[src/rtl/dram_read_burst_engine.sv]
// DRAM read burst engine: turns one {addr, len} read command from the image
// sender into one or two AXI4 INCR read bursts. A second burst is needed only
// when the request crosses a 4 KB page. Returned beats are forwarded one clock
// after their R handshake.
//
// Handshake semantics: a transfer happens on a rising edge where both valid
// and ready are high. AR payload (araddr/arlen) is held stable while arvalid
// is high and arready is low. rready is high for the whole of an R phase, so
// the read data channel is never backpressured.
module dram_read_burst_engine #(
  parameter int DRAM_ADDR_WIDTH = 39,
  parameter int DRAM_DATA_WIDTH = 128,
  parameter int AXI_ID_WIDTH    = 1
) (
  input  logic                       clk_pixel,
  input  logic                       dram_reader_reset,
  // command side
  input  logic [DRAM_ADDR_WIDTH-1:0] dram_read_addr,
  input  logic [7:0]                 dram_read_len,
  input  logic                       dram_read_en,
  output logic                       dram_read_busy,
  output logic [DRAM_DATA_WIDTH-1:0] dram_read_data,
  output logic                       dram_read_data_valid,
  output logic                       read_error,
  // AXI4 read address channel
  output logic [DRAM_ADDR_WIDTH-1:0] m_axi_araddr,
  output logic [7:0]                 m_axi_arlen,
  output logic [2:0]                 m_axi_arsize,
  output logic [1:0]                 m_axi_arburst,
  output logic [AXI_ID_WIDTH-1:0]    m_axi_arid,
  output logic                       m_axi_arvalid,
  input  logic                       m_axi_arready,
  // AXI4 read data channel
  input  logic [DRAM_DATA_WIDTH-1:0] m_axi_rdata,
  input  logic [1:0]                 m_axi_rresp,
  input  logic                       m_axi_rlast,
  input  logic                       m_axi_rvalid,
  output logic                       m_axi_rready,
  // debug view of the FSM state
  output logic [2:0]                 state_dbg
);

  typedef enum logic [2:0] {
    S_IDLE = 3'd0,
    S_AR1  = 3'd1,
    S_R1   = 3'd2,
    S_AR2  = 3'd3,
    S_R2   = 3'd4
  } state_t;

  localparam logic [DRAM_ADDR_WIDTH-1:0] BEAT_MASK = DRAM_ADDR_WIDTH'(15);
  localparam logic [DRAM_ADDR_WIDTH-1:0] PAGE_MASK = DRAM_ADDR_WIDTH'(12'hFFF);
  localparam logic [DRAM_ADDR_WIDTH-1:0] ADDR_ONE  = DRAM_ADDR_WIDTH'(1);

  state_t                       state;
  logic [DRAM_ADDR_WIDTH-1:0]   burst2_addr;
  logic [7:0]                   burst2_len;
  logic                         split_q;
  logic [7:0]                   beat_cnt;

  logic [DRAM_ADDR_WIDTH-1:0]   addr_al;
  logic [DRAM_ADDR_WIDTH-1:0]   page_next;
  logic [7:0]                   page_beat;
  logic [8:0]                   len_sum;
  logic                         beat_final;

  // Command decode. With p = beat index inside the 4 KB page, the page holds
  // 256-p beats. The request splits when len+1 > 256-p, i.e. when len+p
  // carries out of 8 bits. In that case the low 8 bits of len+p are exactly the
  // second burst's arlen, and ~p is the first burst's arlen (255-p).
  always_comb begin
    addr_al    = dram_read_addr & ~BEAT_MASK;
    page_next  = (addr_al | PAGE_MASK) + ADDR_ONE;
    page_beat  = dram_read_addr[11:4];
    len_sum    = {1'b0, dram_read_len} + {1'b0, page_beat};
    beat_final = (beat_cnt == m_axi_arlen);
  end

  // Main FSM: command capture, AR issue, beat forwarding and error tracking.
  always_ff @(posedge clk_pixel) begin
    if (dram_reader_reset) begin
      state                <= S_IDLE;
      m_axi_araddr         <= '0;
      m_axi_arlen          <= '0;
      dram_read_data       <= '0;
      dram_read_data_valid <= 1'b0;
      read_error           <= 1'b0;
      burst2_addr          <= '0;
      burst2_len           <= '0;
      split_q              <= 1'b0;
      beat_cnt             <= '0;
    end else begin
      dram_read_data_valid <= 1'b0;
      // A new command while one is in flight is dropped and flagged.
      if (dram_read_en && (state != S_IDLE)) read_error <= 1'b1;
      case (state)
        S_IDLE: begin
          if (dram_read_en) begin
            m_axi_araddr <= addr_al;
            if (len_sum[8]) begin
              m_axi_arlen <= ~page_beat;
              burst2_addr <= page_next;
              burst2_len  <= len_sum[7:0];
              split_q     <= 1'b1;
            end else begin
              m_axi_arlen <= dram_read_len;
              split_q     <= 1'b0;
            end
            state <= S_AR1;
          end
        end
        S_AR1, S_AR2: begin
          if (m_axi_arready) begin
            beat_cnt <= '0;
            state    <= (state == S_AR1) ? S_R1 : S_R2;
          end
        end
        S_R1, S_R2: begin
          if (m_axi_rvalid) begin
            dram_read_data       <= m_axi_rdata;
            dram_read_data_valid <= 1'b1;
            if (m_axi_rresp != 2'b00) read_error <= 1'b1;
            if (m_axi_rlast != beat_final) read_error <= 1'b1;
            // The burst ends on the counted final beat regardless of rlast.
            if (beat_final) begin
              if ((state == S_R1) && split_q) begin
                m_axi_araddr <= burst2_addr;
                m_axi_arlen  <= burst2_len;
                state        <= S_AR2;
              end else begin
                state <= S_IDLE;
              end
            end else begin
              beat_cnt <= beat_cnt + 8'd1;
            end
          end
        end
        default: state <= S_IDLE;
      endcase
    end
  end

  assign m_axi_arvalid  = (state == S_AR1) || (state == S_AR2);
  assign m_axi_rready   = (state == S_R1) || (state == S_R2);
  assign dram_read_busy = (state != S_IDLE);
  assign m_axi_arsize   = 3'b100;
  assign m_axi_arburst  = 2'b01;
  assign m_axi_arid     = '0;
  assign state_dbg      = state;

endmodule
[config.mk]
export PLATFORM = asap7
export DESIGN_NAME = dram_read_burst_engine
export DESIGN_NICKNAME = d
export VERILOG_FILES = /design/src/rtl/dram_read_burst_engine.sv
export SDC_FILE = /design/constraint.sdc
export NUM_CORES = 1
export LEC_CHECK = 0
export ABC_AREA = 0
export BUFFER_PORTS_ARGS = -buffer_cell BUFx2_ASAP7_75t_R
export CORE_UTILIZATION = 51
export CORNER = BC
export DETAILED_ROUTE_END_ITERATION = 7
export PLACE_DENSITY = 0.8
export SETUP_SLACK_MARGIN = 15.0
export SYNTH_ARGS = -nofsm -noshare
export SYNTH_HDL_FRONTEND = slang
export SYNTH_SLANG_ARGS = --single-unit
export TNS_END_PERCENT = 50
[constraint.sdc]
# times in ps, capacitances in fF
create_clock -name clk_pixel -period 330 [get_ports clk_pixel]
set_clock_uncertainty 5 [all_clocks]
set_input_delay 16.5 -clock clk_pixel [delete_from_list [all_inputs] [get_ports clk_pixel]]
set_output_delay 16.5 -clock clk_pixel [all_outputs]
set_load 5 [all_outputs]
==> flow_summary_export.csv, run 1 <==
group,metric,value,unit
run_status,status,"finished, final reports clean",
logic_synthesis,synth_seq_cells,220,
clocking,clk_latency,72,ps
run,drv_cap,0,
routing,drc,0,
global_routing,first_global_vias,13300,
worst_setup_path,cp.arrival,377,ps
routing,vias,16700,
timing,slew_headroom,37.3,%
power_and_ir_drop,power.density,12200,nW/um2
clocking,clock_path_buffers,3,
worst_hold_path,whs_endpoint,"burst2_addr[14]",
routing,wl_m2,1.72,mm
logic_synthesis,synth_ff_type,"DFFHQNx1",
finish,area.growth.synth_to_final,51.1,%
placed_design,io_buffers,357,
finish,fin_nets,2359,
placed_design,place.gp.congestion,0.586,
power_and_ir_drop,intPower,2.01,mW
clocking,postCtsSetupBuffers,0,
logic_synthesis,seq_area_frac_synth,41.4,%
global_routing,grt_pass1_wl,7.05,mm
worst_setup_path,timing.rr.start,"state_dbg[2]",
floorplan,rows,64,
power_and_ir_drop,swShare,30.0,%
clocking,numClockSinks,220,
clocking,cts-root-buf,"BUFx4",
routing,drt-total-wl,5.92,mm
routing,drtIter0Drc,526,
worst_setup_path,rr_endpoint,"dram_read_data[118]",
finish,fin_cells,2316,
timing,hold_slack,2.92,ps
global_routing,grt_max_degree,93,
timing,fmax,3130,MHz
clocking,clkSlewWorstSetupHoldPaths,13,ps
finish,drive_gt1_share,68.9,%
floorplan,die_area,378,um2
floorplan,core_area,300,um2
routing,m3_length,2.89,mm
worst_setup_path,path_max_fanout,32,
timing,finalCritPeriodShare,96.7,%
logic_synthesis,netlist_instances,1197,
routing,wl_m4,919,um
timing,tns,0,ps
floorplan,io_pins,372,
clocking,cts_made_buffers,25,
logic_synthesis,synth_top_area_share,41.4,%
logic_synthesis,synthTopCellsByCount,"220 x DFFHQNx1, 218 x INVx1, 192 x OA211x2",
floorplan,start_util,51.6,%
finish,antenna_cells,0,
routing,drt-pass1-iter-count,4,
worst_hold_path,min-delay-start,"dram_read_addr[12]",
logic_synthesis,syn_area,155,um2
timing,setup_viol,0,
logic_synthesis,synthArstFlopShare,0,%
worst_setup_path,cp.required,388,ps
global_routing,grt.overflow.total,0,
clocking,htreeDepth,1,
placed_design,hpwl,2.68,mm
worst_setup_path,end_kind,"register",
power_and_ir_drop,clkPwrFrac,27.8,%
logic_synthesis,yosysWarnings,1,
finish,finish.utilization,78.0,%
timing,finalMaxSlewViolations,0,
timing,tightestPinTransition,201,ps
power_and_ir_drop,p_seq_share,41.3,%
floorplan,die_w,19.4,um
worst_setup_path,r2r_cells,7,
logic_synthesis,avgSynthCellArea,0.130,um2
logic_synthesis,synthDistinctLibCells,36,
timing,hold_viol_final,0,
timing,worst_slack,10.9,ps
power_and_ir_drop,combPwrFrac,30.9,%
power_and_ir_drop,leakage,156,nW
power_and_ir_drop,ir_drop,3.75,mV
worst_setup_path,startpoint_type,"register",
worst_setup_path,reg2reg_slack,11,ps
clocking,cts_tree,"done",
global_routing,grt_use_total,14.4,%
power_and_ir_drop,switchingPower,859,uW
routing,wire_per_inst,2.56,um
placed_design,dp.cells,1614,
worst_setup_path,critPathKind,"register to register",
placed_design,dp_worst_setup_slack,26.5,ps
routing,via_per_inst,7.19,
logic_synthesis,yosysTopAreaCell,"DFFHQNx1",
routing,drtAntennaViolNets,0,
worst_hold_path,hold_depth,6,
timing,rsz0062_at_grt,"true",
logic_synthesis,yosysMostFrequentCell,"DFFHQNx1",
timing,fin_crit,319,ps
floorplan,die_h,19.4,um
worst_hold_path,hold_path.class,"input port to register",
logic_synthesis,yosys-top-cells-area,"DFFHQNx1 41%, OA211x2 14%, OR2x2 8.0%, INVx1 6.2%, AOI211x1 5.0%",
## cell type report
class / instances / area [um2]
clock buffers: 40 / 5.70
multi-input cells: 662 / 74.3
inverters: 218 / 9.55
tie cells: 10 / 0.437
fillers: 1053 / 66.1
repair buffers: 1038 / 76.4
flip-flops and latches: 220 / 64.2
well taps: 128 / 3.73
## power groups by stage
stage / logic (mW) / clock network [mW] / registers (mW)
floorplan: 0.532 / 0 / 1.21
global placement: 0.678 / 0 / 1.21
finish: 0.886 / 0.796 / 1.19
CTS: 0.762 / 0.781 / 1.18
global route: 0.909 / 0.821 / 1.19
detailed placement: 0.682 / 0 / 1.21
## worst max path at each step
stage,depth (start not counted),end,slack (ps),startpoint
3_3_place_gp,7,m_axi_arlen[6],31,state_dbg[2]
4_1_cts,7,m_axi_araddr[23],24,state_dbg[2]
3_5_place_dp,7,m_axi_arlen[6],26,state_dbg[2]
2_1_floorplan,9,m_axi_araddr[7],83,state_dbg[2]
5_1_grt,7,dram_read_data[92],10,state_dbg[2]
6_report,7,dram_read_data[118],11,state_dbg[2]
## sequential cells by signal, indices dropped and copies added (netlist names)
name	count
state_dbg	3
beat_cnt	8
burst2_addr	27
m_axi_arlen	8
m_axi_araddr	35
read_error	1
dram_read_data	128
split_q	1
burst2_len	8
dram_read_data_valid	1
## critical path, cell delays in order, from the launching register on
cell	delay, ps
DFFHQNx1	54
XOR2x2	41
NAND2x2	13
INVx1	32
NAND2x2	60
BUFx3	40
OA211x2	28
BUFx2	14
## stage by stage
stage                     total power [mW]  cell area (um2)
after global placement                1.89              180
after detailed placement              1.90              180
after global routing                  2.92              234
after CTS                             2.73              210
final                                 2.87              234
after floorplan                       1.74              155
## cell families (layout without fill, tap and decap cells)
family / Yosys count / in the layout / synth area share, %
buffers and inverters: 314 / 1296 / 10.8
AOI/OAI and AO/OA: 323 / 323 / 25.9
DFF: 220 / 220 / 41.4
and+or+nand+nor: 288 / 289 / 16.7
adders and majority gates: 3 / 3 / 0.301
xor gates and xnor gates: 47 / 47 / 4.86
other: 2 / 10 / 0.0564
## timing repair
| action | CTS | global route |
|---|---|---|
| setup endpoints to repair | 0 | 49 |
| hold buffers | 333 | 328 |
| endpoints found under the hold margin | 218 | 219 |
| resized for setup | 0 | 0 |
## layout by cell type (no fill, tap or decap), drive strengths merged, types with 6 or more instances in the layout
cell | netlist | final
NAND2 | 53 | 53
AO32 | 7 | 7
AND3 | 17 | 17
NOR2 | 6 | 6
OR3 | 33 | 33
DFFHQN | 220 | 220
AO21 | 21 | 21
AOI211 | 44 | 44
TIELO | 1 | 8
BUF | 96 | 1078
AND2 | 17 | 17
XOR2 | 19 | 19
XNOR2 | 28 | 28
OA21 | 20 | 20
OA211 | 192 | 192
OAI21 | 8 | 8
OR2 | 142 | 142
AND4 | 10 | 10
AOI21 | 14 | 14
INV | 218 | 218
## per-layer routing
metal	share of wire [%]	GRT usage, %
M2	29	29.0
M3	49	29.7
M4	16	6.70
M5	6.7	4.56
M6	0	0
M7	0.068	0
Note: power is estimated with default switching activity, not from simulation.
==> run 2, diff against run 1 <==
--- a/config.mk
+++ b/config.mk
@@ -8,8 +8,8 @@
 export ABC_AREA = 0
 export BUFFER_PORTS_ARGS = -buffer_cell BUFx2_ASAP7_75t_R
-export CORE_UTILIZATION = 51
+export CORE_UTILIZATION = 53
 export CORNER = BC
 export DETAILED_ROUTE_END_ITERATION = 7
-export PLACE_DENSITY = 0.8
+export PLACE_DENSITY = 0.82
 export SETUP_SLACK_MARGIN = 15.0
 export SYNTH_ARGS = -nofsm -noshare
==> constraint.sdc (replaced) <==
# times in ps, capacitances in fF
create_clock -name clk_pixel -period 320 [get_ports clk_pixel]
set_clock_uncertainty 5 [all_clocks]
set_input_delay 16 -clock clk_pixel [delete_from_list [all_inputs] [get_ports clk_pixel]]
set_output_delay 16 -clock clk_pixel [all_outputs]
set_load 0.5 [all_outputs]
==> run 2 against run 1 <==
Compared with the run above: critical path depth up 1; largest power group unchanged; critical path type unchanged; count of clock-buffer cells in the layout stayed put; flip-flop and latch count did not move; sequential power about the same; total power decreased by 0.81%.
==> flow_summary_export.csv, run 2 (same netlist as run 1, synthesis figures left out) <==
group,metric,value,unit
finish,mostFrequentLayoutCells,"1018 x BUFx2, 220 x DFFHQNx1, 217 x INVx1",
placed_design,io_buffers,357,
timing,slew_headroom,35.9,%
clocking,numClockSinks,220,
worst_setup_path,crit_chain,"XOR2x2 -> NAND2x2 -> INVx1 -> BUFx3 -> NAND2x2 -> BUFx6f -> OA211x2 -> BUFx2",
finish,design_area,233,um2
global_routing,grt.overflow.total,0,
routing,vias,16500,
routing,via_per_inst,7.16,
routing,drt-pass1-iter-count,5,
clocking,cts_tree,"done",
clocking,htreeDepth,1,
routing,wire_per_inst,2.50,um
placed_design,placed_area,180,um2
timing,rsz0062_at_grt,"false",
worst_setup_path,critPathKind,"register to register",
placed_design,place.gp.congestion,0.590,
routing,drc,0,
global_routing,grt_max_degree,88,
worst_setup_path,cp.required,378,ps
power_and_ir_drop,ir_drop,5.56,mV
finish,drive_gt1_share,68.8,%
clocking,clk_latency,71,ps
run,drv_cap,0,
finish,fin_cells,2302,
worst_setup_path,end_kind,"register",
timing,hold_viol_final,0,
finish,reg_top3,"dram_read_data (128), m_axi_araddr (35), burst2_addr (27)",
global_routing,grt_use_total,14.7,%
timing,finalCritPeriodShare,92.8,%
timing,fin_crit,297,ps
timing,fmax,3370,MHz
floorplan,rows,63,
power_and_ir_drop,finalPower,2.84,mW
worst_setup_path,cp.arrival,355,ps
finish,nFillCells,965,
floorplan,die_area,365,um2
timing,worst_slack,23.1,ps
timing,hold_slack,0.925,ps
floorplan,io_pins,372,
floorplan,start_util,53.4,%
finish,area.growth.synth_to_final,50.3,%
finish,fin_nets,2347,
worst_setup_path,path_max_fanout,52,
timing,tns,0,ps
routing,drtAntennaViolNets,0,
placed_design,dp.cells,1611,
finish,finish.utilization,80.3,%
clocking,clkSlewWorstSetupHoldPaths,13,ps
power_and_ir_drop,leakage,155,nW
clocking,clock_path_buffers,3,
finish,largest-register,"dram_read_data",
worst_setup_path,critPathMaxStageDelay,54,ps
clocking,cts_made_buffers,25,
finish,largest_register_ffs,128,
floorplan,core_area,290,um2
worst_hold_path,hold_path.class,"input port to register",
timing,finalMaxSlewViolations,0,
worst_setup_path,cpMostUsedCell,"NAND2x2",
run_status,status,"finished, final reports clean",
floorplan,die_h,19.1,um
power_and_ir_drop,power.density,12200,nW/um2
placed_design,hpwl,2.63,mm
placed_design,dp_worst_setup_slack,50.0,ps
finish,final_common_cell,"BUFx2",
global_routing,first_global_vias,13300,
global_routing,grt_pass1_wl,6.99,mm
worst_setup_path,startpoint_type,"register",
worst_setup_path,crit_slowest_cell,"DFFHQNx1",
routing,drt-total-wl,5.77,mm
floorplan,die_w,19.1,um
worst_setup_path,cp_top_family,"buffers and inverters",
finish,antenna_cells,0,
worst_setup_path,worst-path-buf-inv,4,
timing,setup_viol,0,
routing,drtIter0Drc,483,
clocking,cts-root-buf,"BUFx4",
timing,tightestPinTransition,205,ps
[run 2: changes by cell type in the layout (fill, tap and decap cells not counted)]
cell,change
BUFx6f,-4
BUFx3,+3
BUFx2,-10
NOR3x1,-1
[run 2: final cells by class]
type	instances	area [um2]	share of cell area [%]
Inverter	218	9.55	4.10
Timing Repair Buffer	1027	75.4	32.3
Multi-Input combinational cell	661	74.2	31.8
Sequential cell	220	64.2	27.5
Tie cell	10	0.437	0.188
Tap cell	126	3.67	1.58
Clock buffer	40	5.70	2.45
[run 2: layer usage]
| metal | vias up | part of all wire, % | track usage, % | routed length [um] |
|---|---|---|---|---|
| M5 | 8 | 5.7 | 4.27 | 331 |
| M6 | 4 | 0.069 | 0 | 4 |
| M4 | 349 | 16 | 5.91 | 911 |
| M2 | 8409 | 28 | 30.0 | 1630 |
| M7 | - | 0.12 | 0 | 7 |
| M1 | 5895 | - | - | - |
| M3 | 1812 | 50 | 31.2 | 2880 |
[run 2: path summary, 6_finish.rpt]
kind                                         start                   to  slack, ps  depth (start not counted)
worst max-delay path                  state_dbg[2]  dram_read_data[104]         23                          8
worst min-delay path            dram_read_addr[33]      burst2_addr[36]        0.9                          6
worst max register to register        state_dbg[2]  dram_read_data[104]         23                          8
worst min register to register     burst2_addr[26]      burst2_addr[26]         35                          1
[run 2: report_power, final]
group | leakage (nW) | internal (mW) | switching [mW] | total [mW]
logic | 114 | 0.456 | 0.347 | 0.804
clock network | 4.73 | 0.437 | 0.384 | 0.821
registers | 36.0 | 1.17 | 0.0462 | 1.22
[run 2: worst register-to-register path, stage by stage, from the launching register on]
cell	delay, ps
DFFHQNx1	54
XOR2x2	42
NAND2x2	13
INVx1	9
BUFx3	22
NAND2x2	32
BUFx6f	41
OA211x2	56
BUFx2	15
[run 2: what timing repair did]
item / CTS / global route
hold buffers: 333 / 318
setup buffers: 0 / 0
gates resized for setup: 0 / 0
endpoints found under the hold margin: 217 / 218
==> run 3, diff against run 2 <==
HOLD_SLACK_MARGIN = 15.0   (was not set)
==> run 3 against run 2 <==
Compared with the run above: clock power about the same; critical endpoint is now m_axi_araddr[34]; register-to-register slack got worse by 11 ps; the run now ends with hold timing unresolved; worst setup slack got worse by 11 ps; via count increased by 2.6%; first-iteration DRC count decreased by 8.1%; fmax decreased by 3.5%; wire length increased by 2.3%.
==> flow_summary_export.csv, run 3 (same netlist as run 1, synthesis figures left out) <==
group,metric,value,unit
routing,via_per_inst,7.10,
routing,drt-pass1-iter-count,4,
clocking,cts_resized,0,
clocking,numClockSinks,220,
worst_setup_path,crit_slowest_cell,"DFFHQNx1",
power_and_ir_drop,finalPower,2.88,mW
timing,tightestPinTransition,201,ps
worst_setup_path,path_max_fanout,67,
floorplan,start_util,53.4,%
worst_setup_path,cp.required,369,ps
worst_setup_path,reg2reg_slack,12,ps
worst_setup_path,cp.arrival,357,ps
clocking,cts_made_buffers,25,
finish,fin_nets,2428,
worst_setup_path,rr_endpoint,"m_axi_araddr[34]",
worst_setup_path,worst-path-buf-inv,3,
power_and_ir_drop,ir_drop,5.73,mV
routing,drtIter0Drc,444,
worst_setup_path,crit_chain,"XOR2x2 -> NAND2x2 -> BUFx3 -> NAND2x1 -> BUFx2 -> OA211x2 -> BUFx2 -> AOI211x1",
finish,largest-register,"dram_read_data",
finish,final_common_cell,"BUFx2",
worst_setup_path,cp_top_family,"buffers and inverters",
finish,design_area,239,um2
routing,drc,0,
floorplan,die_area,365,um2
floorplan,rows,63,
timing,rsz0062_at_grt,"false",
worst_setup_path,timing.rr.start,"state_dbg[2]",
clocking,cts-root-buf,"BUFx4",
power_and_ir_drop,leakage,158,nW
timing,worst_slack,12.2,ps
finish,drive_gt1_share,69.9,%
timing,hold_viol_final,47,
global_routing,first_global_vias,13300,
timing,fmax,3250,MHz
power_and_ir_drop,power.density,12100,nW/um2
worst_hold_path,hold_path.class,"input port to register",
run_status,status,"complete, but fails checks",
timing,slew_headroom,37.1,%
clocking,cts_tree,"done",
placed_design,io_buffers,357,
worst_hold_path,whs_endpoint,"read_error",
clocking,htreeDepth,1,
worst_setup_path,critPathMaxStageDelay,54,ps
clocking,clk_latency,72,ps
worst_setup_path,r2r_cells,8,
routing,drtAntennaViolNets,0,
placed_design,placed_area,180,um2
timing,fin_crit,308,ps
routing,drt-total-wl,5.90,mm
routing,wl_m4,911,um
run,drv_cap,0,
placed_design,place.gp.congestion,0.590,
routing,wl_m2,1.63,mm
timing,tns,0,ps
worst_hold_path,hold_depth,4,
floorplan,die_w,19.1,um
timing,hold_slack,-16.2,ps
floorplan,die_h,19.1,um
floorplan,core_area,290,um2
routing,wire_per_inst,2.47,um
worst_setup_path,critPathKind,"register to register",
global_routing,grt_max_degree,88,
timing,finalCritPeriodShare,96.2,%
floorplan,io_pins,372,
global_routing,grt_use_total,14.7,%
finish,reg_top3,"dram_read_data (128), m_axi_araddr (35), burst2_addr (27)",
clocking,clock_path_buffers,3,
worst_setup_path,startpoint,"state_dbg[2]",
finish,antenna_cells,0,
routing,m3_length,3.03,mm
global_routing,grt_pass1_wl,6.99,mm
clocking,clkSlewWorstSetupHoldPaths,13,ps
finish,area.growth.synth_to_final,54.1,%
finish,mostFrequentLayoutCells,"1099 x BUFx2, 220 x DFFHQNx1, 217 x INVx1",
worst_hold_path,min-delay-start,"m_axi_rresp[0]",
finish,largest_register_ffs,128,
clocking,postCtsSetupBuffers,0,
timing,finalMaxSlewViolations,0,
run_status,violations,"hold timing",
routing,vias,16900,
timing,setup_viol,0,
worst_setup_path,end_kind,"register",
worst_setup_path,startpoint_type,"register",
global_routing,grt.overflow.total,0,
placed_design,dp_worst_setup_slack,50.0,ps
placed_design,hpwl,2.63,mm
worst_setup_path,cpMostUsedCell,"BUFx2",
## run 3: area by class of cell
type	instances	area [um2]
Fill cell	909	51.3
Inverter	218	9.55
Multi-Input combinational cell	661	74.2
Sequential cell	220	64.2
Clock buffer	40	5.70
Tie cell	10	0.437
Tap cell	126	3.67
Timing Repair Buffer	1108	81.3
## run 3: metrics by stage
step,utilization [%],cells
2_1_floorplan,-,1205
3_3_place_gp,62.0,1611
3_5_place_dp,62.0,1611
4_1_cts,72.3,1984
5_1_grt,82.3,2383
6_report,82.3,2383
## run 3: routing by layer
metal | track usage (%) | share of wire [%] | vias up
M5 | 4.27 | 5.1 | 8
M1 | - | - | 6057
M4 | 5.91 | 15 | 337
M2 | 30.0 | 28 | 8678
M6 | 0 | 0.085 | 8
M7 | 0 | 0.17 | -
M3 | 31.2 | 51 | 1824
## run 3: how the worst max path moves through the flow
stage | to | slack, ps | cells past startpoint
2_1_floorplan | m_axi_araddr[7] | 73 | 9
3_3_place_gp | m_axi_arlen[6] | 54 | 7
3_5_place_dp | m_axi_arlen[6] | 50 | 7
4_1_cts | m_axi_araddr[20] | 48 | 7
5_1_grt | m_axi_araddr[38] | 16 | 8
6_report | m_axi_araddr[34] | 12 | 8
## run 3: worst reg2reg max path: cells and delay by family, from the launching register on
kind                      cells  stage delay [ps]
buffers and inverters         3               80
and+or+nand+nor               2               73
AOI/OAI and AO/OA             2               35
xor gates and xnor gates      1               43
DFF                           1               54
## run 3: power by group
group	total (mW)	switching [mW]	internal [mW]	leakage, nW
Combinational	0.844	0.360	0.484	118
Clock	0.819	0.382	0.437	4.73
Sequential	1.22	0.0463	1.17	36.0
## run 3: timing repair
action,in CTS,in global routing
setup endpoints to repair,0,0
hold endpoints to repair,220,220
hold buffers,333,399
